[config.mk]
export PLATFORM = asap7
export DESIGN_NAME = lane_serializer_flat
export DESIGN_NICKNAME = d
export VERILOG_FILES = /design/src/rtl/lane_serializer_if.sv /design/src/rtl/lane_serializer.sv /design/src/flat_wrapper.sv
export SDC_FILE = /design/constraint.sdc
export NUM_CORES = 1
export LEC_CHECK = 0
export ABC_AREA = 0
export BUFFER_PORTS_ARGS = -buffer_cell BUFx3_ASAP7_75t_R
export CORE_MARGIN = 1
export CORE_UTILIZATION = 25
export CORNER = TC
export DETAILED_ROUTE_END_ITERATION = 10
export PLACE_DENSITY = 0.49
export SLEW_MARGIN = 30
export SYNTH_ARGS = -nofsm -noshare
export SYNTH_HDL_FRONTEND = slang
export SYNTH_SLANG_ARGS = --single-unit
[constraint.sdc]
# times in ps, capacitances in fF
create_clock -name clk -period 349 [get_ports clk]
set_input_delay 17.45 -clock clk [delete_from_list [all_inputs] [get_ports clk]]
set_output_delay 17.45 -clock clk [all_outputs]
set_load 1 [all_outputs]
[src/rtl/lane_serializer_if.sv]
// Handshake bundle for lane_serializer: a packed input word in, a lane stream out.
// The serializer takes the slave modport; the producer/consumer side takes master.
interface lane_serializer_if #(
  parameter int WIDTH = 2,
  parameter int LANES = 4
);
  localparam int IDXW = (LANES > 1) ? $clog2(LANES) : 1;

  logic                        in_valid;
  logic                        in_ready;
  logic [LANES-1:0][WIDTH-1:0] in_data;
  logic                        out_valid;
  logic                        out_ready;
  logic [WIDTH-1:0]            out_data;
  logic [IDXW-1:0]             out_index;
  logic                        out_last;

  modport master (
    output in_valid, in_data, out_ready,
    input  in_ready, out_valid, out_data, out_index, out_last
  );

  modport slave (
    input  in_valid, in_data, out_ready,
    output in_ready, out_valid, out_data, out_index, out_last
  );
endinterface

[src/rtl/lane_serializer.sv]
// Packed-word to lane-stream serializer, one lane per cycle, no bubble between words.
// Defining LANE_SERIALIZER_MSB_FIRST_EN emits lanes from LANES-1 down to 0.
module lane_serializer #(
  parameter int WIDTH = 2,
  parameter int LANES = 4,
  localparam int IDXW = (LANES > 1) ? $clog2(LANES) : 1
) (
  input logic              clk,
  input logic              rst_n,
  lane_serializer_if.slave bus
);

`ifdef LANE_SERIALIZER_MSB_FIRST_EN
  localparam logic [IDXW-1:0] FIRST_IDX = IDXW'(LANES - 1);
  localparam logic [IDXW-1:0] LAST_IDX  = IDXW'(0);
`else
  localparam logic [IDXW-1:0] FIRST_IDX = IDXW'(0);
  localparam logic [IDXW-1:0] LAST_IDX  = IDXW'(LANES - 1);
`endif

  typedef enum logic [0:0] {
    IDLE  = 1'b0,
    SHIFT = 1'b1
  } state_t;

  state_t                      state_r;
  logic [LANES-1:0][WIDTH-1:0] hold_r;
  logic [WIDTH-1:0]            out_data_r;
  logic [IDXW-1:0]             index_r;
  logic                        out_valid_r;

  logic                        last_s;
  logic                        in_ready_s;
  logic                        accept_s;
  logic                        beat_s;
  logic [IDXW-1:0]             next_idx_s;
  logic [WIDTH-1:0]            next_lane_s;

  // last is gated by state so an idle index never looks like a final lane
  assign last_s     = (state_r == SHIFT) && (index_r == LAST_IDX);
  assign in_ready_s = (state_r == IDLE) || (last_s && bus.out_ready);
  assign accept_s   = bus.in_valid && in_ready_s;
  assign beat_s     = out_valid_r && bus.out_ready;

  // next lane index and its data from the holding register
  always_comb begin
`ifdef LANE_SERIALIZER_MSB_FIRST_EN
    next_idx_s = index_r - IDXW'(1);
`else
    next_idx_s = index_r + IDXW'(1);
`endif
    next_lane_s = {WIDTH{1'b0}};
    for (int i = 0; i < LANES; i++) begin
      next_lane_s = (IDXW'(i) == next_idx_s) ? hold_r[i] : next_lane_s;
    end
  end

  // serializer FSM with registered data, index and valid
  always_ff @(posedge clk) begin
    if (!rst_n) begin
      state_r     <= IDLE;
      hold_r      <= '0;
      out_data_r  <= {WIDTH{1'b0}};
      index_r     <= {IDXW{1'b0}};
      out_valid_r <= 1'b0;
    end else begin
      case (state_r)
        IDLE: begin
          if (accept_s) begin
            hold_r      <= bus.in_data;
            out_data_r  <= bus.in_data[FIRST_IDX];
            index_r     <= FIRST_IDX;
            out_valid_r <= 1'b1;
            state_r     <= SHIFT;
          end else begin
            out_valid_r <= 1'b0;
          end
        end
        SHIFT: begin
          if (accept_s) begin
            // reload coincides with the last-lane beat, so no bubble
            hold_r      <= bus.in_data;
            out_data_r  <= bus.in_data[FIRST_IDX];
            index_r     <= FIRST_IDX;
            out_valid_r <= 1'b1;
          end else if (beat_s && last_s) begin
            index_r     <= {IDXW{1'b0}};
            out_valid_r <= 1'b0;
            state_r     <= IDLE;
          end else if (beat_s) begin
            index_r     <= next_idx_s;
            out_data_r  <= next_lane_s;
          end else begin
            index_r     <= index_r;
          end
        end
        default: begin
          out_valid_r <= 1'b0;
          index_r     <= {IDXW{1'b0}};
          state_r     <= IDLE;
        end
      endcase
    end
  end

  assign bus.in_ready  = in_ready_s;
  assign bus.out_valid = out_valid_r;
  assign bus.out_data  = out_data_r;
  assign bus.out_index = index_r;
  assign bus.out_last  = last_s;

endmodule

[src/flat_wrapper.sv]
// flat-port wrapper written by rule: the top's interface ports become plain ports
module lane_serializer_flat 
#(
  parameter int WIDTH = 2,
  parameter int LANES = 4,
  localparam int IDXW = (LANES > 1) ? $clog2(LANES) : 1
)
  (clk, rst_n, bus_in_valid, bus_in_data, bus_out_ready, bus_in_ready, bus_out_valid, bus_out_data, bus_out_index, bus_out_last);
  lane_serializer_if #(.WIDTH(WIDTH), .LANES(LANES)) bus_i ();
  input logic clk;
  input logic rst_n;
  input wire logic [$bits(bus_i.in_valid)-1:0] bus_in_valid;
  input wire logic [$bits(bus_i.in_data)-1:0] bus_in_data;
  input wire logic [$bits(bus_i.out_ready)-1:0] bus_out_ready;
  output wire logic [$bits(bus_i.in_ready)-1:0] bus_in_ready;
  output wire logic [$bits(bus_i.out_valid)-1:0] bus_out_valid;
  output wire logic [$bits(bus_i.out_data)-1:0] bus_out_data;
  output wire logic [$bits(bus_i.out_index)-1:0] bus_out_index;
  output wire logic [$bits(bus_i.out_last)-1:0] bus_out_last;
  assign bus_i.in_valid = bus_in_valid;
  assign bus_i.in_data = bus_in_data;
  assign bus_i.out_ready = bus_out_ready;
  assign bus_in_ready = bus_i.in_ready;
  assign bus_out_valid = bus_i.out_valid;
  assign bus_out_data = bus_i.out_data;
  assign bus_out_index = bus_i.out_index;
  assign bus_out_last = bus_i.out_last;
  lane_serializer #(.WIDTH(WIDTH), .LANES(LANES)) u_core (.clk(clk), .rst_n(rst_n), .bus(bus_i));
endmodule
Word-level counts from Yosys, hierarchy flattened
Cells that the tools add are included.
{"block": "op_classes", "eq_ne": 9, "reduce_logical": 9, "muxes": 22, "bitwise_logic": 1, "n_addsub": 1}
{"cell": "$mux W2", "count": 12}
{"cell": "$ne A3 B3 Y1 const B", "count": 3}
{"cell": "$mux W8", "count": 1}
{"cell": "$pmux W2 S2", "count": 2}
{"cell": "$logic_and A1 B1 Y1", "count": 5}
{"cell": "$mux W1", "count": 5}
{"cell": "$eq A2 B2 Y1 const A", "count": 2}
{"cell": "$ne A4 B4 Y1 const B", "count": 1}
{"cell": "$pmux W1 S2", "count": 2}
{"cell": "$reduce_and A3 Y1", "count": 1}
{"cell": "$add A2 B1 Y2 const B", "count": 1}
{"cell": "$eq A1 B2 Y1 const A", "count": 1}
{"cell": "$eq A2 B2 Y1 const B", "count": 1}
{"cell": "$logic_not A2 Y1", "count": 1}
{"cell": "$ne A2 B1 Y1 const B", "count": 1}
{"cell": "$reduce_and A2 Y1", "count": 1}
{"cell": "$logic_or A1 B1 Y1", "count": 1}
{"cell": "$not A1 Y1", "count": 1}
{"block": "totals", "word_cells": 50, "input_bits": 12, "output_inout_bits": 7, "reg_bits": 14}

Depth between registers and ports, before layout
Gate-level depths: netlist (run 1).
{"block": "logic_depth", "ltp_word": 10, "depth_mapped": 5, "ltp_nobuf": 4}

Least setup slack after synthesis (run 1)
Ideal clock, no wire load.
{"block": "synth_timing", "path_type": "flip-flop to flip-flop", "start": "register u_core.index_r[1] (netlist: u_core.bus.out_index[1])", "end": "register u_core.out_data_r[1] (netlist: u_core.bus.out_data[1])", "arrival_ps": 203.9, "setup_ps": 20.3, "synth_period_minus_slack_ps": 224.1, "path_stages_with_launch": 6, "path_buffers": 1, "t_required_ps": 328.7, "setup_slack_ps": 124.9, "path_cell_list": "DFFHQNx1 OR2x6 OA21x2 BUFx6f NAND2x2 AO221x2"}
{"block": "synth_via", "elab_chain_cells": 10, "word_cells_on_any_way": 23, "cone_classes": "add/sub: 1; eq/ne: 7; mux: 8; reduce/logical: 7"}
{"item": "start: declaration", "line": "lane_serializer.sv:29", "source": "logic [IDXW-1:0] index_r;"}
{"item": "start signal: assignment", "line": "lane_serializer.sv:64", "source": "index_r <= {IDXW{1'b0}};"}
{"item": "start signal: assignment", "line": "lane_serializer.sv:87", "source": "index_r <= {IDXW{1'b0}};"}
{"item": "start signal: assignment", "line": "lane_serializer.sv:91", "source": "index_r <= next_idx_s;"}
{"item": "$add A2 B1 Y2", "line": "lane_serializer.sv:50", "source": "next_idx_s = index_r + IDXW'(1);"}
{"item": "$logic_not A2 Y1", "line": "lane_serializer.sv:54", "source": "next_lane_s = (IDXW'(i) == next_idx_s) ? hold_r[i] : next_lane_s;"}
{"item": "$mux W2 (4 in series)", "line": "lane_serializer.sv:54"}
{"item": "$mux W2", "line": "lane_serializer.sv:90", "source": "end else if (beat_s) begin"}
{"item": "$mux W2", "line": "lane_serializer.sv:86", "source": "end else if (beat_s && last_s) begin"}
{"item": "$mux W2", "line": "lane_serializer.sv:80", "source": "if (accept_s) begin"}
{"item": "$pmux W2 S2", "line": "lane_serializer.sv:67", "source": "case (state_r)"}
{"item": "end signal: assignment", "line": "lane_serializer.sv:71", "source": "out_data_r <= bus.in_data[FIRST_IDX];"}
{"item": "end signal: assignment", "line": "lane_serializer.sv:83", "source": "out_data_r <= bus.in_data[FIRST_IDX];"}
{"item": "end signal: assignment", "line": "lane_serializer.sv:92", "source": "out_data_r <= next_lane_s;"}
{"item": "end: declaration", "line": "lane_serializer.sv:28", "source": "logic [WIDTH-1:0] out_data_r;"}
Several ways; a longest one is shown, not always the timed one. The select of a mux whose other input is x is not followed.
A chain may end at the register's enable or synchronous reset.

Worst setup path after layout (run 1)
{"block": "layout_timing", "start": "register u_core.index_r[1] (netlist: u_core.bus.out_index[1])", "end": "register u_core.hold_r[1] (netlist name)"}
{"block": "layout_via", "elab_chain_cells": 5}
{"item": "$eq A2 B2 Y1", "line": "lane_serializer.sv:40", "source": "assign last_s = (state_r == SHIFT) && (index_r == LAST_IDX);"}
{"item": "$logic_and A1 B1 Y1", "line": "lane_serializer.sv:40"}
{"item": "$logic_and A1 B1 Y1", "line": "lane_serializer.sv:41", "source": "assign in_ready_s = (state_r == IDLE) || (last_s && bus.out_ready);"}
{"item": "$logic_or A1 B1 Y1", "line": "lane_serializer.sv:41"}
{"item": "$logic_and A1 B1 Y1", "line": "lane_serializer.sv:42", "source": "assign accept_s = bus.in_valid && in_ready_s;"}
{"item": "end signal: assignment", "line": "lane_serializer.sv:70", "source": "hold_r <= bus.in_data;"}
{"item": "end signal: assignment", "line": "lane_serializer.sv:82", "source": "hold_r <= bus.in_data;"}
{"item": "end: declaration", "line": "lane_serializer.sv:27", "source": "logic [LANES-1:0][WIDTH-1:0] hold_r;"}
Every way passes these cells.

==> results of run 1 <==
## flip-flops by register name, indices dropped and copies added, names as in the netlist
name	count
u_core.bus.out_valid	1
u_core.hold_r	8
u_core.bus.out_index	2
u_core.bus.out_data	2
u_core.state_r	1
## synthesized netlist by cell type
| cell | instances | area share (%) |
|---|---|---|
| OR3x1 | 1 | 0.78 |
| NAND2x1 | 10 | 7.8 |
| AO21x1 | 4 | 3.1 |
| AND2x2 | 1 | 0.78 |
| OA211x2 | 12 | 12 |
| BUFx6f | 2 | 2.6 |
| AND3x1 | 4 | 3.1 |
| AO221x2 | 2 | 2.9 |
| NAND2x2 | 1 | 1.3 |
| NOR2x1 | 4 | 3.1 |
| OAI21x1 | 2 | 2.1 |
| BUFx2 | 2 | 1.3 |
| AND4x1 | 2 | 1.8 |
| DFFHQNx1 | 14 | 36 |
| AOI21x1 | 1 | 1.0 |
| OA21x2 | 4 | 3.6 |
| AOI211x1 | 1 | 1.6 |
| OR2x6 | 1 | 1.6 |
| OR2x2 | 4 | 3.1 |
| OR4x1 | 2 | 1.8 |
| INVx1 | 12 | 4.7 |
| OA22x2 | 2 | 2.6 |
| INVx2 | 1 | 0.52 |
## worst paths after layout
| kind | start | end | slack [ps] | cells after the start |
|---|---|---|---|---|
| min reg2reg | u_core.hold_r[5] | u_core.hold_r[5] | 77 | 2 |
| max reg2reg | u_core.bus.out_index[1] | u_core.hold_r[1] | 110 | 4 |
| max | u_core.bus.out_index[1] | u_core.hold_r[1] | 110 | 4 |
| min | rst_n | u_core.state_r | 2 | 2 |
## routing by layer
layer / part of all wire, % / vias up / track usage (%) / routed length, um
M1: - / 357 / - / -
M2: 42 / 429 / 7.789 / 86
M3: 44 / 36 / 6.633 / 91
M4: 8.3 / 13 / 2.215 / 17
M5: 5.3 / 0 / 1.923 / 11
M6: 0 / 0 / 0 / 0
M7: 0 / - / 0 / 0
## critical path, delay by kind of cell (launching register included)
family / cells / cell delay (ps)
AOI/OAI and AO/OA: 2 / 81
DFF: 1 / 77
and+or+nand+nor: 2 / 74
## kinds of logic (layout without fill, tap and decap cells)
group,Yosys count,count (layout),share of synthesized area [%]
buffers and inverters,17,41,9.091
AND/OR/NAND/NOR,30,30,25.19
flip-flops,14,14,36.36
AO/OA/AOI/OAI,28,28,29.35
## repair_timing
action,CTS,global route
hold buffers,2,3
hold endpoints to repair,2,3
setup buffers,0,0
## metrics by stage
stage	hold WS (ps)	setup slack (ps)	instance area (um^2)	power (mW)
finish	2.468	110.5	14.55	0.1052
global route	0.6061	102.7	14.55	0.1089
CTS	0.06230	108.7	14.33	0.1057
detailed placement	50.08	110.2	13.85	0.07688
global placement	50.61	114.8	13.85	0.07690
floorplan	29.09	124.9	11.23	0.07111
## cells in the final DEF, fill, tap and decap left out, types with 2 or more instances in the layout
cell type and n:
OAI21x1 2, OR2x2 4, BUFx3 19, OA22x2 2, OA21x2 4, NOR2x1 4, DFFHQNx1 14, NAND2x1 10
OA211x2 12, BUFx2 8, AND4x1 2, INVx1 12, OR4x1 2, AND3x1 4, AO221x2 2, AO21x1 4
## area by class of cell
| cell class | instances | area [um^2] |
|---|---|---|
| clock buffers | 4 | 0.3353 |
| fillers | 230 | 28.49 |
| inverters | 13 | 0.5832 |
| multi-input cells | 58 | 6.124 |
| flip-flops and latches | 14 | 4.082 |
| well taps | 48 | 1.400 |
| repair buffers | 24 | 2.027 |
## where the power goes
group / internal [mW] / total [mW] / switching (mW)
logic: 0.0122 / 0.0220 / 0.00974
registers: 0.0513 / 0.0537 / 0.00239
clock network: 0.0140 / 0.0296 / 0.0155
==> flow_summary.ini, run 1 <==
[cts]
clockBufferDepth = 2
cts_tree = done
ctsResizeCount = 0
root_buffer = BUFx2
cts.clk_slew.worst_paths_ps = 26
numCtsBuffers = 3
cts_num_sinks = 14
insertion_delay_ps = 43
htreeDepth = 1

[route]
routed_wl_um = 206
drt-initial-drc-count = 28
firstDrtPassIters = 2
ant_nets = 0
routedWlPerCell_um = 1.280
vias = 835
drc = 0
via_per_inst = 5.186

[place]
dp_cells = 152
gp_congestion = 0.4731
hpwl_um = 165.6
portBuffers = 18

[floorplan]
core_area_um2 = 43.04
fp-row-count = 24
io_pins = 19
die_y_um = 8.701
initial_utilization_pct = 26.09
die_w_um = 8.701
design.die.area_um2 = 75.71

[sta]
finalSetupViolCount = 0
finalCritPeriodShare_pct = 68.35
rsz0062_at_grt = false
clock_skew_ps = 3.044
slew_viol_final = 0
layout_min_cycle_time_ps = 238.5
hold_viol = 0
setup_tns_ps = 0
tightest_slew_ps = 67.92
slew_headroom_pct = 78.78
fmax_mhz = 4192

[power]
power_leakage_nw = 12.49
irDropWorstVdd_mv = 1.053
p_per_area_nw_per_um2 = 7231

[min_path]
holdCritPathClass = in -> reg

[yosys]
avgSynthCellArea_um2 = 0.1261
yosysWarnings = 1
synth-seq-cells = 14
ys_seq_area_share_pct = 36.36
synth_cell_types = 23
syn_nets = 101
netlist_area_um2 = 11.23
synth_cells = 89

[finish]
fin_cells = 161
syn2layout_area_growth_pct = 29.61
utilization_pct = 33.81
drive_gt1_share_pct = 49.56
fin_nets = 126
diodes = 0

[worst_setup_path]
arrival_ps = 277
crit_path_top_delay_cell = DFFHQNx1
worstPathCellList = OR2x6 > OA21x2 > OR2x2 > OA211x2
worstSetupEndpointType = register
critical_path_class = reg -> reg
crit_path_start_kind = register
cp_max_fo = 16
max_stage_delay_ps = 77
worstPathRequired_ps = 388

[outcome]
status = complete, no violations

[grt]
grt_usage_pct = 3.761
grt_pass1_vias = 829
overflow = 0
grt_start_max_net_pins = 17
grt_pass1_wl_um = 355

[flow_run]
drv_cap = 0
Note: power is estimated with default switching activity, not from simulation.
==> run 2: changes to the inputs <==
Settings changed: PLACE_DENSITY 0.49 to 0.5.
Clock period 349 ps to 215 ps, I/O delays scaled along.
==> flow_summary.ini, run 2 (synthesis gave the netlist of run 1 again) <==
[route]
drt-initial-drc-count = 19
vias = 961
routed_wl_um = 255
firstDrtPassIters = 4
wl_m3_um = 116
via_per_inst = 5.369
wl_m2_um = 110
m4_length_um = 13
drc = 0
routedWlPerCell_um = 1.425
ant_nets = 0

[power]
irDropWorstVdd_mv = 1.788
p_per_area_nw_per_um2 = 11060
power_leakage_nw = 15.88
finalPower_mw = 0.1815

[cts]
cts.clk_slew.worst_paths_ps = 29
insertion_delay_ps = 44
cts_num_sinks = 14
root_buffer = BUFx2
htreeDepth = 1
numCtsBuffers = 3
cts_tree = done
clockBufferDepth = 2

[grt]
overflow = 0
grt_usage_pct = 4.482
grt_start_max_net_pins = 16
grt_pass1_wl_um = 428
grt_pass1_vias = 967

[place]
hpwl_um = 185.9
portBuffers = 18
gp_congestion = 0.4768

[worst_setup_path]
critical_path_class = reg -> reg
crit_path_start_kind = register
cp_max_fo = 4
worstSetupEndpointType = register
arrival_ps = 250
r2r_cells = 6
worstPathRequired_ps = 248

[floorplan]
die_y_um = 8.701
io_pins = 19
initial_utilization_pct = 26.09
core_area_um2 = 43.04
die_w_um = 8.701
fp-row-count = 24
design.die.area_um2 = 75.71

[outcome]
violations = negative setup slack
status = finished with violations

[sta]
layout_min_cycle_time_ps = 216.4
finalCritPeriodShare_pct = 100.6
hold_viol = 0
setup_slack_ps = -1.372
fmax_mhz = 4622
rsz0062_at_grt = true
tightest_slew_ps = 54.85
slew_headroom_pct = 82.86
slew_viol_final = 0
clock_skew_ps = 3.205
finalSetupViolCount = 3
setup_tns_ps = -2.512

[finish]
syn2layout_area_growth_pct = 46.23
top_register = u_core.hold_r
drive_gt1_share_pct = 57.25
diodes = 0
final_cell_mix = BUFx3 (31), DFFHQNx1 (14), INVx1 (12), OA211x2 (12), NAND2x1 (10)
layout_commonest_cell = BUFx3
fin_nets = 144
largest_reg_flops = 8

[min_path]
holdCritPathClass = in -> reg
hold_depth = 3

[flow_run]
drv_cap = 0
-- run 2: changes by cell type in the layout (fill, tap and decap cells not counted), sizes merged --
cell,previous run,this run
OA21,4,5
BUF,28,45
-- run 2: cell type report --
class / count / area [um^2]
fill: 230 / 26.62
multi-input combinational: 59 / 6.284
sequential: 14 / 4.082
timing repair buffer: 41 / 3.732
tap: 48 / 1.400
inverter: 13 / 0.5832
clock buffer: 4 / 0.3353
-- run 2: what timing repair did --
| action | CTS | global route |
|---|---|---|
| resized for setup | 2 | 3 |
| hold buffers | 6 | 0 |
| endpoints found under the hold margin | 7 | 0 |
| gates cloned | 1 | 0 |
| endpoints found under the setup margin | 4 | 7 |
| setup buffers | 5 | 0 |
| pin swaps | 3 | 0 |
-- run 2: through the flow --
stage               util, %  cells  hold slack, ps  setup WS, ps  cell area (um^2)
floorplan                 -     89           22.39        -8.028             11.23
global placement      34.69    163           44.41         3.101             14.93
detailed placement    34.69    163           44.60         1.564             14.93
CTS                   37.87    179           3.849        -1.301             16.30
global route          38.14    179           3.556        -7.042             16.42
finish                38.14    179           4.080        -1.372             16.42
-- run 2: path summary, 6_finish.rpt --
path              slack [ps]                      to                     from
setup / recovery          -1  u_core.bus.out_data[0]  u_core.bus.out_index[1]
hold / removal             4  u_core.bus.out_data[1]           bus_in_data[1]
hold reg to reg           76        u_core.hold_r[4]         u_core.hold_r[4]
setup reg to reg          -1  u_core.bus.out_data[0]  u_core.bus.out_index[1]
-- run 2: per-layer routing --
layer	track usage [%]	share of wire, %	up-vias
M1	-	-	395
M5	2.658	5.9	0
M3	8.748	45	38
M6	0	0	0
M4	1.135	5.1	16
M7	0	0	-
M2	9.328	43	512
-- run 2: critical path: stages, from the launching register on --
cell      delay [ps]
DFFHQNx1          58
BUFx3             23
OR2x6             27
BUFx6f            18
OAI21x1           20
OA22x2            29
AO221x2           30
-- run 2: power breakdown --
part	switching, mW	leakage (nW)	internal (mW)
sequential	0.00322	3.15	0.0832
clock	0.0279	0.341	0.0229
combinational	0.0187	12.4	0.0257
total	0.0498	15.9	0.132
==> run 3: changes to the inputs <==
Clock period 215 ps to 180 ps, I/O delays scaled along.
==> flow_summary.ini, run 3 (synthesis gave the netlist of run 1 again) <==
[worst_setup_path]
r2r_slack_ps = -36
critical_path_class = reg -> reg
max_stage_delay_ps = 60
cp_max_fo = 5
crit_path_start_kind = register
arrival_ps = 256
crit_path_top_delay_cell = DFFHQNx1
reg2reg_to = u_core.bus.out_data[0]
r2r_cells = 6
worstPathRequired_ps = 220
rr_startpoint = u_core.bus.out_index[0]
worstPathCellList = BUFx3 > BUFx6f > NAND2x1 > OA211x2 > OA22x2 > AO221x2
worstSetupEndpointType = register

[grt]
grt_pass1_wl_um = 430
grt_start_max_net_pins = 16
grt_pass1_vias = 985
overflow = 0
grt_usage_pct = 4.464

[sta]
setup_slack_ps = -36.06
finalSetupViolCount = 18
hold_viol = 0
fmax_mhz = 4628
rsz0062_at_grt = true
finalCritPeriodShare_pct = 120.0
clock_skew_ps = 2.781
tightest_slew_ps = 41.72
slew_headroom_pct = 86.96
layout_min_cycle_time_ps = 216.1
slew_viol_final = 0

[route]
drc = 0
ant_nets = 0
firstDrtPassIters = 2
drt-initial-drc-count = 11
via_per_inst = 5.246
vias = 981
routedWlPerCell_um = 1.342
routed_wl_um = 251

[place]
portBuffers = 18
gp_congestion = 0.4790
pre_cts_ws_ps = -39.49
hpwl_um = 183.8

[cts]
insertion_delay_ps = 43
cts_tree = done
cts.clk_slew.worst_paths_ps = 27
root_buffer = BUFx2
clockBufferDepth = 2
numCtsBuffers = 3
cts_num_sinks = 14
htreeDepth = 1

[floorplan]
die_y_um = 8.701
fp-row-count = 24
initial_utilization_pct = 26.09
io_pins = 19
core_area_um2 = 43.04
design.die.area_um2 = 75.71
die_w_um = 8.701

[min_path]
holdCritPathClass = in -> reg
hp-start = bus_in_data[1]
hold_depth = 3
min_to = u_core.bus.out_data[1]

[power]
finalPower_mw = 0.2192
power_leakage_nw = 17.96
irDropWorstVdd_mv = 2.224
p_per_area_nw_per_um2 = 12560

[outcome]
violations = negative setup slack
status = finished with violations

[finish]
syn2layout_area_growth_pct = 55.45
fillers = 218
diodes = 0
final_cell_mix = BUFx3 (35), DFFHQNx1 (14), OA211x2 (12)
largest_reg_flops = 8
drive_gt1_share_pct = 62.59
top_register = u_core.hold_r
layout_commonest_cell = BUFx3
fin_nets = 152

[flow_run]
drv_cap = 0
-- run 3: cell count changes in the layout (fill, tap and decap cells not counted) --
cell     previous run  this run
BUFx6f              4         7
BUFx3              31        35
NAND2x2             1         2
AO21x1              4         3
INVx2               1         2
BUFx4f              1         2
INVx4               0         1
AO21x2              0         1
NAND2x1            10         9
INVx1              12        10
-- run 3: cell type report --
class	instances	area (um^2)	share of cell area (%)
Inverter	13	0.6415	3.676
Sequential cell	14	4.082	23.39
Timing Repair Buffer	49	4.636	26.57
Clock buffer	4	0.3353	1.921
Multi-Input combinational cell	59	6.357	36.42
Tap cell	48	1.400	8.020
-- run 3: stage by stage --
step	setup TNS [ps]	hold WS, ps	cells	area [um^2]	util, %
3_3_place_gp	-431.5	43.15	167	15.29	35.54
4_1_cts	-354.4	2.104	187	17.36	40.35
3_5_place_dp	-421.7	42.35	167	15.29	35.54
2_1_floorplan	-392.0	20.64	89	11.26	-
5_1_grt	-454.4	1.508	187	17.45	40.55
6_report	-359.3	2.983	187	17.45	40.55
-- run 3: worst max-delay path by stage --
stage	start	endpoint	cells past startpoint
floorplan	u_core.bus.out_index[0]	u_core.bus.out_data[1]	5
global placement	u_core.state_r	u_core.hold_r[2]	5
global route	u_core.bus.out_index[0]	bus_in_ready	5
CTS	u_core.bus.out_index[0]	u_core.bus.out_data[0]	6
finish	u_core.bus.out_index[0]	u_core.bus.out_data[0]	6
detailed placement	u_core.state_r	u_core.hold_r[3]	5
-- run 3: metal layers --
metal / GRT usage (%) / routed length [um] / share of wire [%] / up-vias
M1: - / - / - / 411
M2: 9.153 / 104 / 41 / 517
M3: 8.997 / 120 / 48 / 42
M4: 1.837 / 17 / 6.8 / 11
M5: 1.697 / 9 / 3.6 / 0
M6: 0 / 0 / 0 / 0
M7: 0 / 0 / 0 / -
-- run 3: what timing repair did --
item,4_1_cts,5_1_grt
gates resized for setup,13,2
pin swaps,7,2
setup buffers,8,0
endpoints found under the setup margin,16,18
hold buffers,6,0
cloned,2,0
hold endpoints to repair,7,0
-- run 3: report_power, final --
| part | internal, mW | total, mW | switching, mW |
|---|---|---|---|
| logic | 0.0344 | 0.0578 | 0.0234 |
| registers | 0.0994 | 0.103 | 0.00401 |
| clock network | 0.0273 | 0.0580 | 0.0307 |
-- run 3: worst max-delay path, delay by kind of cell (launching register included) --
family	cells	cell delay, ps
compound gates	3	96
buf+inv	2	49
simple gates	1	8
flops	1	60
